File: src/rtl/carry_chain_sub_serial.sv
// ---------------------------------------------------------------------------
// carry_chain_sub_serial
//   Slice-serial subtractor: diff = a - b - bin over WIDTH bits. One SLICE-bit
//   borrow-chain slice is evaluated per clock, with the borrow registered
//   between slices, so a wide subtract fits one narrow chain per cycle.
//   An operation takes NSLICE = WIDTH/SLICE cycles from accept to result.
//
// Ports
//   clk        in   1      rising-edge clock
//   rst_n      in   1      asynchronous active-low reset
//   in_valid   in   1      operands a, b, bin valid
//   in_ready   out  1      operands accepted this cycle if in_valid (IDLE only)
//   a          in   WIDTH  minuend
//   b          in   WIDTH  subtrahend
//   bin        in   1      borrow-in
//   out_valid  out  1      diff/bout/overflow valid (DONE only, registered)
//   out_ready  in   1      consumer accepts the result
//   diff       out  WIDTH  a - b - bin, modulo 2^WIDTH
//   bout       out  1      final borrow: 1 iff a < b + bin (unsigned)
//   overflow   out  1      signed overflow of the two's-complement subtract
// ---------------------------------------------------------------------------
module carry_chain_sub_serial #(
  parameter int WIDTH = 16,
  parameter int SLICE = 4
) (
  input  logic             clk,
  input  logic             rst_n,
  input  logic             in_valid,
  output logic             in_ready,
  input  logic [WIDTH-1:0] a,
  input  logic [WIDTH-1:0] b,
  input  logic             bin,
  output logic             out_valid,
  input  logic             out_ready,
  output logic [WIDTH-1:0] diff,
  output logic             bout,
  output logic             overflow
);

  localparam int NSLICE = (SLICE > 0) ? WIDTH / SLICE : 1;
  localparam int IDXW   = (NSLICE > 1) ? $clog2(NSLICE) : 1;
  localparam logic [IDXW-1:0] LAST_IDX = IDXW'(NSLICE - 1);

  generate
    if (SLICE < 1) begin : g_bad_slice
      $error("SLICE must be at least 1");
    end else if ((WIDTH % SLICE) != 0) begin : g_bad_width
      $error("WIDTH must be a multiple of SLICE");
    end
  endgenerate

  typedef enum logic [1:0] {
    S_IDLE = 2'd0,
    S_RUN  = 2'd1,
    S_DONE = 2'd2
  } state_t;

  state_t            state_q,     state_d;
  logic [IDXW-1:0]   idx_q,       idx_d;
  logic              brw_q,       brw_d;
  logic [WIDTH-1:0]  a_q,         a_d;
  logic [WIDTH-1:0]  b_q,         b_d;
  logic [WIDTH-1:0]  diff_q,      diff_d;
  logic              bout_q,      bout_d;
  logic              ovf_q,       ovf_d;
  logic              out_valid_q, out_valid_d;

  // Current slice operands and the one-slice borrow-chain result.
  logic [SLICE-1:0]  sa, sb;
  logic [SLICE:0]    sub_res;

  always_comb begin
    sa = '0;
    sb = '0;
    for (int i = 0; i < NSLICE; i++) begin
      if (idx_q == IDXW'(i)) begin
        sa = a_q[i*SLICE +: SLICE];
        sb = b_q[i*SLICE +: SLICE];
      end
    end
    // Zero-extended subtract: the extra MSB is the slice's borrow-out.
    sub_res = {1'b0, sa} - {1'b0, sb} - {{SLICE{1'b0}}, brw_q};
  end

  always_comb begin
    state_d = state_q;
    idx_d   = idx_q;
    brw_d   = brw_q;
    a_d     = a_q;
    b_d     = b_q;
    diff_d  = diff_q;
    bout_d  = bout_q;
    ovf_d   = ovf_q;

    case (state_q)
      S_IDLE: begin
        if (in_valid) begin
          state_d = S_RUN;
          a_d     = a;
          b_d     = b;
          brw_d   = bin;
          idx_d   = '0;
          diff_d  = '0;
        end
      end
      S_RUN: begin
        for (int i = 0; i < NSLICE; i++) begin
          if (idx_q == IDXW'(i)) begin
            diff_d[i*SLICE +: SLICE] = sub_res[SLICE-1:0];
          end
        end
        brw_d = sub_res[SLICE];
        if (idx_q == LAST_IDX) begin
          state_d = S_DONE;
          idx_d   = '0;
          bout_d  = sub_res[SLICE];
          // Uses the completed difference (including the top slice written now).
          ovf_d   = (a_q[WIDTH-1] != b_q[WIDTH-1]) && (diff_d[WIDTH-1] != a_q[WIDTH-1]);
        end else begin
          idx_d = idx_q + IDXW'(1);
        end
      end
      S_DONE: begin
        if (out_ready) begin
          state_d = S_IDLE;
        end
      end
      default: begin
        state_d = S_IDLE;
      end
    endcase

    out_valid_d = (state_d == S_DONE);
  end

  // Control and result registers.
  always_ff @(posedge clk or negedge rst_n) begin
    if (!rst_n) begin
      state_q     <= S_IDLE;
      idx_q       <= '0;
      brw_q       <= 1'b0;
      diff_q      <= '0;
      bout_q      <= 1'b0;
      ovf_q       <= 1'b0;
      out_valid_q <= 1'b0;
    end else begin
      state_q     <= state_d;
      idx_q       <= idx_d;
      brw_q       <= brw_d;
      diff_q      <= diff_d;
      bout_q      <= bout_d;
      ovf_q       <= ovf_d;
      out_valid_q <= out_valid_d;
    end
  end

  // Operand registers are only meaningful after an accept, so they carry no reset.
  always_ff @(posedge clk) begin
    a_q <= a_d;
    b_q <= b_d;
  end

  assign in_ready  = (state_q == S_IDLE);
  assign out_valid = out_valid_q;
  assign diff      = diff_q;
  assign bout      = bout_q;
  assign overflow  = ovf_q;

endmodule

File: config.mk
export PLATFORM = asap7
export DESIGN_NAME = carry_chain_sub_serial
export DESIGN_NICKNAME = d
export VERILOG_FILES = /design/src/rtl/carry_chain_sub_serial.sv
export SDC_FILE = /design/constraint.sdc
export NUM_CORES = 1
export LEC_CHECK = 0
export ABC_AREA = 1
export BUFFER_PORTS_ARGS = -buffer_cell BUFx2_ASAP7_75t_R
export CAP_MARGIN = 10
export CORE_MARGIN = 1.5
export CORE_UTILIZATION = 50
export CORNER = BC
export DETAILED_ROUTE_END_ITERATION = 10
export PLACE_DENSITY = 0.75
export SKIP_LAST_GASP = 1
export SYNTH_ARGS = -nofsm -noshare
export SYNTH_HDL_FRONTEND = slang
export SYNTH_SLANG_ARGS = --single-unit
export TNS_END_PERCENT = 50
File: constraint.sdc
# times in ps, capacitances in fF
create_clock -name clk -period 290 [get_ports clk]
set_clock_uncertainty 15 [all_clocks]
set_input_delay 29 -clock clk [delete_from_list [all_inputs] [get_ports clk]]
set_output_delay 29 -clock clk [all_outputs]
set_load 5 [all_outputs]
=== Yosys cells after proc, flatten, opt, wreduce, memory -nomap -nowiden ===
Cells that the tools add are included.
W data, S select, Z words.

* $add $sub $neg: 3
* Muxes and demuxes: 24
* Reductions and logical operators: 11
* Div/mod/pow operators: 0
* Bitwise gates (word level): 0
* Eq/ne operators: 13
* Multiply operators: 0
* Magnitude comparators: 0
* Shift operators: 0

{| class="wikitable"
|+ Operators by type and width
! operator !! count
|-
| $mux W4 || 13
|-
| $pmux W16 S2 || 1
|-
| $mux W16 || 1
|-
| $reduce_and A3 Y1 || 4
|-
| $mux W2 || 5
|-
| $ne A2 B2 Y1 const B || 5
|-
| $eq A2 B2 Y1 const B || 4
|-
| $pmux W2 S3 || 1
|-
| $reduce_and A2 Y1 || 3
|-
| $sub A4 B4 Y5 || 1
|-
| $sub A5 B1 Y5 || 1
|-
| $eq A2 B1 Y1 const B || 2
|-
| $logic_not A2 Y1 || 2
|-
| $pmux W2 S2 || 1
|-
| $add A2 B1 Y2 const B || 1
|-
| $ne A1 B1 Y1 || 2
|-
| $pmux W1 S2 || 1
|-
| $reduce_bool A2 Y1 || 1
|-
| $logic_and A1 B1 Y1 || 1
|-
| $mux W1 || 1
|}

* Memories: 0
* Register bits: 56
* Latch bits: 0
* Memory bits (read-only): 0
* Word-level logic and storage cells: 64
* Memory bits (writable): 0

=== Depth between registers and ports, before layout ===
Gate-level depths: netlist (run 1).

* Word-level depth: 11
* Gate-level depth with buffers: 12
* Depth with buffers taken out: 11

=== Worst setup path after synthesis (run 1) ===
Ideal clock, no wire load.

* Kind: reg-to-reg
* From: register idx_q[0]
* To: register diff_q[11] (netlist: diff[11])
* Arrival time: 286.2 ps
* Setup slack: -16.5 ps
* Library setup time: 5.3 ps
* Cell stages (with the launch flop): 13
* Clock period less this slack: 306.5 ps
* Cell sequence: DFFASRHQNx1 > BUFx12f > NOR2x2 > INVx2 > OA22x2 > OA211x2 > FAx1 > FAx1 > MAJx2 > XNOR2x1 > NAND2x2 > NOR2x1 > AO21x2

* Longest elaborated chain between the ends: 9

{| class="wikitable"
|+ Ends and longest elaborated chain
! what !! line !! RTL
|-
| start: declaration || 59 || <nowiki>logic [IDXW-1:0] idx_q, idx_d;</nowiki>
|-
| start signal: assignment || 148 || <nowiki>idx_q <= idx_d;</nowiki>
|-
| $logic_not A2 Y1 || 76 || <nowiki>if (idx_q == IDXW'(i)) begin</nowiki>
|-
| $mux W4 (4 in a row) || 76 ||
|-
| $sub A4 B4 Y5 || 82 || <nowiki>sub_res = {1'b0, sa} - {1'b0, sb} - {{SLICE{1'b0}}, brw_q};</nowiki>
|-
| $sub A5 B1 Y5 || 82 ||
|-
| $mux W4 || 108 || <nowiki>if (idx_q == IDXW'(i)) begin</nowiki>
|-
| $pmux W16 S2 || 95 || <nowiki>case (state_q)</nowiki>
|-
| end signal: assignment || 150 || <nowiki>diff_q <= diff_d;</nowiki>
|-
| end: declaration || 63 || <nowiki>logic [WIDTH-1:0] diff_q, diff_d;</nowiki>
|}

Parallel ways exist; a longest one is shown, timed or not. The select of a mux whose other input is x is not followed.
A chain may end at the register's enable or synchronous reset.

=== Worst setup path in the final report (run 1) ===
* From: register idx_q[1]
* To: register diff_q[11] (netlist: diff[11])

Same word-level chain as after synthesis.

==> flow_summary_export.csv, run 1 <==
group,metric,value,unit
run_status,status,"complete, no violations",
critical_path,cp-start-kind,"register",
cells_and_area,nets,481,
drt,drt_wl_total,773,µm
pwr,swShare,0.429,
pwr,power_density,37800,nW/µm²
critical_path,cp_common_cell,"FAx1",
die,die_h,11.8,µm
cells_and_area,antenna_cells,0,
cts,insertion_delay,43,ps
synth,netlist_area,38.3,µm²
drt,avgRoutedWirePerCell,1.53,µm
synth,synth_common_cells,"52 x NOR2x1, 47 x AO21x1, 37 x INVx1, 32 x DFFHQNx1, 23 x DFFASRHQNx1",
placed_design,postPlaceCellArea,45.3,µm²
grt,grt_max_degree,40,
critical_path,reg2reg_setup_slack,0.4,ps
die,die_area,138,µm²
placed_design,dp_hpwl,552,µm
drt,dr.pass1.iters,2,
min_path,min_from,"b[8]",
synth,syn_avg_cell_area,0.138,µm²
grt,m3_usage,0.146,
grt,grt_pass1_vias,2929,
synth,synth-main-ff-cell,"DFFHQNx1",
grt,track_usage,0.0714,
synth,ys_ff_latch,55,
critical_path,required,317,ps
critical_path,slowest_delay,52,ps
synth,synth_cell_types,34,
pwr,seqPwrFrac,0.310,
cells_and_area,final_cell_area,51.6,µm²
grt,grt-busiest-layer,"M2",
cts,cts_resized,0,
critical_path,end_kind,"register",
critical_path,worstPathCellList,"BUFx3 > NOR2x2 > INVx3 > OA22x2 > OA211x2 > FAx1 > FAx1 > MAJx2 > XNOR2x1 > NAND2x2 > NOR2x1 > AO21x2",
critical_path,arrival,317,ps
cts,root_buffer,"BUFx2",
pwr,internal_power,1.11,mW
min_path,hold-path-cell-count,4,
critical_path,cp_top_family,"adder cells",
cts,numCtsBuffers,5,
die,rows,31,
placed_design,port_buffers,56,
synth,yosysMostFrequentCell,"NOR2x1",
timing,min_period_over_period,0.999,
synth,seq_area_frac_synth,0.471,
drt,final_antenna_net_count,0,
grt,m2_usage,0.156,
timing,final.min_clock_period,290,ps
job,cap_viol_max_count,0,
synth,synth_cells,278,
cts,cts_tree,"done",
pwr,p_total,1.95,mW
die,initial_core_util,0.527,
critical_path,crit_buf_inv,2,
timing,tns,0,ps
cells_and_area,final_layout_size_suffix_gt1_frac,0.424,
cts,clock_path_buffers,2,
min_path,worstHoldEndpoint,"b_q[8]$_DFFE_PP_",
cts,clk_pin_slew_worst_paths,34,ps
drt,vias_per_cell,5.74,
critical_path,rr_startpoint,"idx_q[1]$_DFFE_PN0P_",
timing,setup_viol,0,
synth,synth_warnings,1,
grt,overflow,0,
min_path,holdCritPathClass,"in2reg",
grt,grt_pass1_wl,1310,µm
drt,via_count,2900,
cts,h-tree-depth,2,
synth,synth_area_leaders,"DFFHQNx1 24%, DFFASRHQNx1 23%, NOR2x1 12%, AO21x1 11%, INVx1 4.2%",
timing,slew_viol_final,0,
critical_path,crit_slowest_cell,"DFFASRHQNx1",
die,die_w,11.8,µm
synth,yosys.area.top_type,"DFFHQNx1",
pwr,power_frac_comb,0.628,
timing,worstMarginPinSlew,104,ps
pwr,clkPwrFrac,0.062,
pwr,power.leakage,27.2,nW
timing,rsz0062_at_grt,"true",
die,ios,57,
cells_and_area,area_growth,34.7,%
drt,drt_iter0_drc,83,
timing,hold_viol_final,0,
cts,cts.sinks,55,
synth,postSynth.asyncResetShare,0.418,
timing,max_freq,3450,MHz
critical_path,r2r-end,"diff[11]$_DFFE_PN0P_",
drt,drc,0,
critical_path,reg2reg_depth,12,
placed_design,place.gp.congestion,0.518,
synth,yosysTopAreaCellShare,0.244,
die,fp.coreArea,72.8,µm²
grt,use_m4,0.0218,
critical_path,crit_fanout,3,
pwr,switchingPower,0.837,mW
timing,maxSlewHeadroom,0.674,
critical_path,path_class,"reg2reg",
pwr,vdd.ir_drop.worst,10.5,mV
## power groups by stage
stage,combinational [mW],clock (mW),sequential (mW)
after floorplan,1.03,0,0.601
after global routing,1.28,0.130,0.614
after detailed placement,1.18,0,0.617
after CTS,1.22,0.123,0.604
final,1.23,0.121,0.605
after global placement,1.17,0,0.619
## repair_timing
item                                    4_1_cts  5_1_grt
hold buffers                                 74        0
pin swaps                                     2        1
setup buffers                                 2        2
hold endpoints to repair                     61        0
endpoints found under the setup margin        5        6
## area by class of cell
type	instances	area [µm²]
fillers	388	21.2
well taps	62	1.81
clock buffers	8	0.583
flip-flops and latches	55	18.1
repair buffers	147	11.1
multi-input cells	170	17.2
inverters	40	1.84
tie cells	23	1.01
## cells in the final DEF, fill, tap and decap left out, types with 3 or more instances in the layout
master       count
BUFx2          138
NAND2x1          7
AND2x2           4
AO32x1           4
DFFHQNx1        32
DFFASRHQNx1     23
INVx1           37
NAND2x2          4
OAI21x1         10
AND3x1           4
OR2x2            3
AO21x2           6
TIEHIx1         23
AOI22x1          4
BUFx3           14
NOR2x1          52
OA21x2           3
BUFx6f           3
AOI21x1          4
AO21x1          47
## worst max path at each step
stage                                    start              endpoint  slack (ps)  cells after the start
after floorplan           idx_q[0]$_DFFE_PN0P_  diff[11]$_DFFE_PN0P_          -6                     12
after global placement    idx_q[1]$_DFFE_PN0P_   diff[7]$_DFFE_PN0P_           1                     11
after detailed placement  idx_q[1]$_DFFE_PN0P_  diff[11]$_DFFE_PN0P_          -3                     11
after CTS                 idx_q[1]$_DFFE_PN0P_  diff[11]$_DFFE_PN0P_         0.2                     12
after global routing      idx_q[1]$_DFFE_PN0P_  overflow$_DFFE_PN0P_          -7                     12
final                     idx_q[1]$_DFFE_PN0P_  diff[11]$_DFFE_PN0P_         0.4                     12
## cells by family (layout without fill, tap and decap cells)
logic type                 count (synthesis)  in the layout  synth area share
AOI/OAI and AO/OA                         84             84             0.223
xor gates and xnor gates                   5              5            0.0221
adders and majority gates                  4              4            0.0175
buffers and inverters                     52            195            0.0795
DFF                                       55             55             0.471
other                                      1             23           0.00114
and+or+nand+nor                           77             77             0.185
## registers in the layout, summed over array words and instances, names as in the netlist
| register | flops |
|---|---|
| diff | 16 |
| out_valid | 1 |
| brw_q | 1 |
| b_q | 16 |
| idx_q | 2 |
| overflow | 1 |
| bout | 1 |
| state_q | 1 |
| a_q | 16 |
## worst reg2reg max path: cells and delay by family, from the launching register on
family | cells | stage delay (ps)
adder cells (fa/ha/maj) | 3 | 74
flip-flops | 1 | 52
AND/OR/NAND/NOR | 3 | 37
buffers and inverters | 2 | 27
AO/OA/AOI/OAI | 3 | 63
XOR/XNOR | 1 | 22
## routing by layer
layer	vias up	wire, µm
M1	1186	-
M2	1520	293
M3	160	373
M4	34	74
M5	0	32
M6	0	0
M7	-	0
## metrics by stage
step           instances  hold WS [ps]  setup WS (ps)   util
2_1_floorplan        300         -2.90          -5.51      -
3_3_place_gp         419          22.2           1.19  0.622
3_5_place_dp         419          22.2          -2.57  0.622
4_1_cts              503          4.36          0.207  0.707
5_1_grt              505          3.22          -7.20  0.709
6_report             505          4.47          0.414  0.709
Note: power is estimated with default switching activity, not from simulation.
==> inputs of run 2 (changes only) <==
--- a/config.mk
+++ b/config.mk
@@ -6,7 +6,7 @@
 export NUM_CORES = 1
 export LEC_CHECK = 0
 export ABC_AREA = 1
-export BUFFER_PORTS_ARGS = -buffer_cell BUFx2_ASAP7_75t_R
+export BUFFER_PORTS_ARGS = -buffer_cell BUFx4_ASAP7_75t_R
 export CAP_MARGIN = 10
 export CORE_MARGIN = 1.5
 export CORE_UTILIZATION = 50
==> run 2 against run 1 <==
- clock power up 3%
- count of clock-buffer cells in the layout down 1
- the flow now finishes with violations (setup timing)
- register-to-register slack about the same
- largest power group unchanged
- hold slack worse by 1.6 ps
- setup slack worse by 1.2 ps
- largest cell class unchanged
- non-clock buffer count up 1
==> flow_summary_export.csv, run 2 (synthesis results as in run 1) <==
group,metric,value,unit
run_status,status,"complete, but fails checks",
run_status,violations,"setup timing",
cts,h-tree-depth,2,
die,ios,57,
pwr,power_density,37500,nW/µm²
cts,insertion_delay,44,ps
die,die_w,11.8,µm
pwr,seqPwrFrac,0.305,
cts,cts.sinks,55,
die,die_area,138,µm²
placed_design,place.gp.congestion,0.529,
cells_and_area,finalNonFillerCells,506,
die,die_h,11.8,µm
pwr,vdd.ir_drop.worst,10.5,mV
timing,holdWs,2.90,ps
timing,worstMarginPinSlew,76.0,ps
critical_path,crit_fanout,4,
cells_and_area,final_cell_mix,"79 x BUFx2, 56 x BUFx4, 52 x NOR2x1",
cells_and_area,final_common_cell,"BUFx2",
grt,grt_pass1_vias,2915,
critical_path,arrival,319,ps
placed_design,dp_slack,-3.01,ps
cells_and_area,antenna_cells,0,
cts,clock_path_buffers,2,
timing,min_period_over_period,1.00,
pwr,switchingPower,0.848,mW
pwr,clkPwrFrac,0.062,
min_path,holdCritPathClass,"in2async",
cts,numCtsBuffers,5,
timing,rsz0062_at_grt,"true",
pwr,power.leakage,29.2,nW
pwr,internal_power,1.15,mW
grt,grt_max_degree,36,
die,initial_core_util,0.527,
placed_design,port_buffers,56,
drt,drc,0,
drt,avgRoutedWirePerCell,1.58,µm
critical_path,end_kind,"register",
critical_path,path_class,"reg2reg",
timing,slew_viol_final,0,
timing,tns,-1.55,ps
cells_and_area,fillerInstances,372,
pwr,swShare,0.424,
drt,vias_per_cell,5.76,
job,cap_viol_max_count,0,
drt,drt_iter0_drc,70,
drt,via_count,2917,
placed_design,postPlaceCellArea,47.0,µm²
drt,dr.pass1.iters,2,
cells_and_area,area_growth,39.5,%
timing,hold_viol_final,0,
die,rows,31,
timing,final.min_clock_period,291,ps
timing,fin_ws,-0.792,ps
grt,overflow,0,
placed_design,dp_cells,419,
pwr,power_frac_comb,0.633,
grt,track_usage,0.0728,
cts,cts_resized,0,
timing,maxSlewHeadroom,0.763,
critical_path,cp-start-kind,"register",
drt,drt_wl_total,797,µm
drt,final_antenna_net_count,0,
placed_design,dp_hpwl,574,µm
timing,max_freq,3440,MHz
critical_path,required,318,ps
cells_and_area,final_cell_area,53.4,µm²
die,fp.coreArea,72.8,µm²
grt,grt_pass1_wl,1310,µm
cts,cts_tree,"done",
timing,setup_viol,3,
cts,root_buffer,"BUFx2",
cells_and_area,final_layout_size_suffix_gt1_frac,0.426,
cells_and_area,nets,482,
cts,clk_pin_slew_worst_paths,35,ps
[run 2: changes by cell type in the layout (fill, tap and decap cells not counted), sizes merged]
cell | before | now
INV | 40 | 41
[run 2: final cells by class]
| cell class | instances | area (µm²) | area share |
|---|---|---|---|
| multi-input cells | 170 | 17.2 | 0.322 |
| tie cells | 23 | 1.01 | 0.0188 |
| inverters | 40 | 1.84 | 0.0344 |
| flip-flops and latches | 55 | 18.1 | 0.338 |
| repair buffers | 148 | 12.9 | 0.242 |
| clock buffers | 7 | 0.554 | 0.0104 |
| clock inverters | 1 | 0.0583 | 0.00109 |
| well taps | 62 | 1.81 | 0.0338 |
[run 2: worst max-delay path, stage by stage, from the launching register on]
cell	delay, ps
DFFASRHQNx1	62
BUFx6f	19
NAND2x2	9
OA22x2	18
OA211x2	27
FAx1	23
FAx1	22
MAJx2	29
XNOR2x1	22
NAND2x2	16
NOR2x1	9
AO21x2	19
[run 2: power by group through the flow]
stage | registers [mW] | clock network, mW | logic (mW)
floorplan | 0.601 | 0 | 1.03
global placement | 0.622 | 0 | 1.21
detailed placement | 0.619 | 0 | 1.22
CTS | 0.610 | 0.127 | 1.26
global route | 0.619 | 0.134 | 1.32
finish | 0.610 | 0.125 | 1.27
[run 2: timing repair]
item	CTS	global route
setup buffers	5	1
endpoints found under the hold margin	57	4
hold buffers	71	2
pin swaps	1	0
setup endpoints to repair	5	5
[run 2: worst paths after layout]
| path | from | end | slack [ps] | cells after the start |
|---|---|---|---|---|
| max | idx_q[1]$_DFFE_PN0P_ | diff[11]$_DFFE_PN0P_ | -0.8 | 11 |
| min | rst_n | diff[11]$_DFFE_PN0P_ | 3 | 3 |
| max in group asynchronous | rst_n | idx_q[0]$_DFFE_PN0P_ | 237 | 3 |
| max reg2reg | idx_q[1]$_DFFE_PN0P_ | diff[11]$_DFFE_PN0P_ | -0.8 | 11 |
| min reg2reg | diff[14]$_DFFE_PN0P_ | diff[14]$_DFFE_PN0P_ | 32 | 2 |
| min in group clk | a[11] | a_q[11]$_DFFE_PP_ | 10 | 4 |
[run 2: metal layers]
metal / track usage / vias to the layer above / wire length, µm / share of wire
M5: 0.0270 / 0 / 40 / 0.050
M6: 0 / 0 / 0 / 0
M3: 0.150 / 166 / 390 / 0.49
M2: 0.157 / 1522 / 295 / 0.37
M7: 0 / - / 0 / 0
M1: - / 1189 / - / -
M4: 0.0203 / 40 / 70 / 0.088
[run 2: per-stage QoR]
stage                     total power, mW  utilization
after floorplan                      1.63            -
after global placement               1.83        0.646
after detailed placement             1.84        0.646
after CTS                            2.00        0.731
after global routing                 2.07        0.734
final                                2.00        0.734
==> inputs of run 3 (changes only) <==
--- a/config.mk
+++ b/config.mk
@@ -6,12 +6,12 @@
 export NUM_CORES = 1
 export LEC_CHECK = 0
 export ABC_AREA = 1
-export BUFFER_PORTS_ARGS = -buffer_cell BUFx4_ASAP7_75t_R
 export CAP_MARGIN = 10
 export CORE_MARGIN = 1.5
-export CORE_UTILIZATION = 50
+export CORE_UTILIZATION = 56
 export CORNER = BC
 export DETAILED_ROUTE_END_ITERATION = 10
+export DONT_BUFFER_PORTS = 1
 export PLACE_DENSITY = 0.75
 export SKIP_LAST_GASP = 1
 export SYNTH_ARGS = -nofsm -noshare
==> run 3 against run 2 <==
- the run still ends with setup timing unresolved
- fmax is essentially flat
- hold slack gained 1.1 ps
- die area shrank 8.0%
- total power grew 2.4%
- sequential cell count is the same
- critical path depth grew 1
- cell area shrank 5.4%
- non-clock buffer count shrank 18
- critical endpoint unchanged
- largest power group unchanged
- highest routed layer unchanged
==> flow_summary_export.csv, run 3 (synthesis results as in run 1) <==
group,metric,value,unit
run_status,status,"complete, but fails checks",
run_status,violations,"setup timing",
pwr,power.leakage,26.6,nW
pwr,power_density,40600,nW/µm²
timing,setup_viol,3,
drt,drt_wl_total,812,µm
timing,max_freq,3440,MHz
die,die_area,127,µm²
drt,drt_iter0_drc,46,
cells_and_area,fillerInstances,313,
cells_and_area,area_growth,31.9,%
job,cap_viol_max_count,0,
placed_design,port_buffers,0,
drt,drc,0,
timing,maxSlewHeadroom,0.581,
timing,hold_viol_final,0,
grt,grt_pass1_wl,1290,µm
cts,cts_tree,"done",
die,die_w,11.3,µm
cts,numCtsBuffers,5,
critical_path,required,315,ps
timing,rsz0062_at_grt,"true",
cells_and_area,final_cell_area,50.5,µm²
die,rows,30,
critical_path,cp-start-kind,"register",
cts,clock_path_buffers,2,
placed_design,dp_slack,-1.92,ps
timing,slew_viol_final,0,
placed_design,postPlaceCellArea,41.2,µm²
timing,min_period_over_period,1.00,
drt,vias_per_cell,5.86,
min_path,holdCritPathClass,"in2reg",
min_path,min_from,"b[12]",
die,die_h,11.3,µm
cts,root_buffer,"BUFx2",
pwr,vdd.ir_drop.worst,11.1,mV
drt,final_antenna_net_count,0,
drt,via_count,2849,
critical_path,path_class,"reg2reg",
critical_path,end_kind,"register",
min_path,worstHoldEndpoint,"b_q[12]$_DFFE_PP_",
critical_path,crit_fanout,5,
critical_path,arrival,316,ps
critical_path,reg2reg_depth,12,
critical_path,r2r-end,"diff[11]$_DFFE_PN0P_",
grt,grt_max_degree,45,
critical_path,rr_startpoint,"idx_q[0]$_DFFE_PN0P_",
cts,clk_pin_slew_worst_paths,36,ps
drt,dr.pass1.iters,4,
cts,cts.sinks,55,
cts,insertion_delay,43,ps
cells_and_area,final_layout_size_suffix_gt1_frac,0.404,
grt,overflow,0,
die,ios,57,
die,initial_core_util,0.576,
timing,worstMarginPinSlew,134,ps
drt,avgRoutedWirePerCell,1.67,µm
timing,fin_ws,-1.05,ps
min_path,hold-path-cell-count,4,
cells_and_area,final_cell_mix,"116 x BUFx2, 51 x NOR2x1, 47 x AO21x1",
placed_design,dp_hpwl,532,µm
die,fp.coreArea,66.5,µm²
placed_design,place.gp.congestion,0.534,
cells_and_area,antenna_cells,0,
grt,grt_pass1_vias,2809,
cells_and_area,nets,464,
cells_and_area,final_common_cell,"BUFx2",
cts,h-tree-depth,2,
critical_path,reg2reg_setup_slack,-1,ps
grt,track_usage,0.0791,
timing,final.min_clock_period,291,ps
## run 3: cell types whose count changed in the layout (fill, tap and decap cells not counted)
cell / previous run / this run
BUFx6f: 4 / 5
BUFx4f: 1 / 0
NOR2x2: 1 / 2
INVx3: 1 / 2
INVx2: 2 / 1
BUFx3: 15 / 16
BUFx4: 56 / 0
BUFx2: 79 / 116
NOR2x1: 52 / 51
## run 3: worst max-delay path, stage by stage, from the launching register on
cell	delay, ps
DFFASRHQNx1	47
BUFx6f	17
BUFx6f	13
NAND2x2	8
OA22x2	18
OA211x2	27
FAx1	23
FAx1	22
MAJx2	29
XNOR2x1	22
NAND2x2	16
NOR2x1	10
AO21x2	19
## run 3: routing by layer
metal,routed length [µm],vias to the layer above,GRT usage
M2,288,1495,0.164
M5,38,0,0.0252
M1,-,1155,-
M6,0,0,0
M3,415,168,0.172
M7,0,-,0
M4,71,31,0.0206
## run 3: timing repair
| item | CTS | global route |
|---|---|---|
| gates resized for setup | 0 | 1 |
| setup buffers | 6 | 1 |
| hold buffers | 101 | 8 |
| endpoints found under the setup margin | 5 | 8 |
| pin swaps | 2 | 1 |
| hold endpoints to repair | 60 | 8 |
## run 3: where the power goes
part / internal [mW] / switching (mW)
sequential: 0.502 / 0.102
clock: 0.0344 / 0.0876
combinational: 0.645 / 0.679
total: 1.18 / 0.869
## run 3: metrics by stage
stage	instances	setup TNS (ps)	power, mW	hold WS (ps)	util
2_1_floorplan	300	-20.0	1.63	-2.90	-
3_3_place_gp	362	0	1.74	-2.20	0.620
3_5_place_dp	362	-5.03	1.75	-2.29	0.620
4_1_cts	477	-10.9	2.03	-6.57	0.748
5_1_grt	486	-28.1	2.12	2.30	0.760
6_report	486	-2.43	2.05	4.02	0.760
## run 3: how the worst max path moves through the flow
| stage | startpoint | endpoint | slack [ps] |
|---|---|---|---|
| floorplan | idx_q[0]$_DFFE_PN0P_ | diff[11]$_DFFE_PN0P_ | -6 |
| global placement | idx_q[1]$_DFFE_PN0P_ | diff[3]$_DFFE_PN0P_ | 4 |
| detailed placement | idx_q[1]$_DFFE_PN0P_ | diff[11]$_DFFE_PN0P_ | -2 |
| CTS | idx_q[1]$_DFFE_PN0P_ | diff[11]$_DFFE_PN0P_ | -3 |
| global route | idx_q[0]$_DFFE_PN0P_ | diff[11]$_DFFE_PN0P_ | -7 |
| finish | idx_q[0]$_DFFE_PN0P_ | diff[11]$_DFFE_PN0P_ | -1 |
## run 3: area by class of cell
| cell class | count | area [µm²] | area share |
|---|---|---|---|
| tap | 60 | 1.75 | 0.0346 |
| sequential | 55 | 18.1 | 0.357 |
| multi-input combinational | 170 | 17.2 | 0.341 |
| inverter | 40 | 1.84 | 0.0363 |
| clock buffer | 7 | 0.510 | 0.0101 |
| tie | 23 | 1.01 | 0.0199 |
| clock inverter | 1 | 0.0729 | 0.00144 |
| timing repair buffer | 130 | 10.1 | 0.199 |
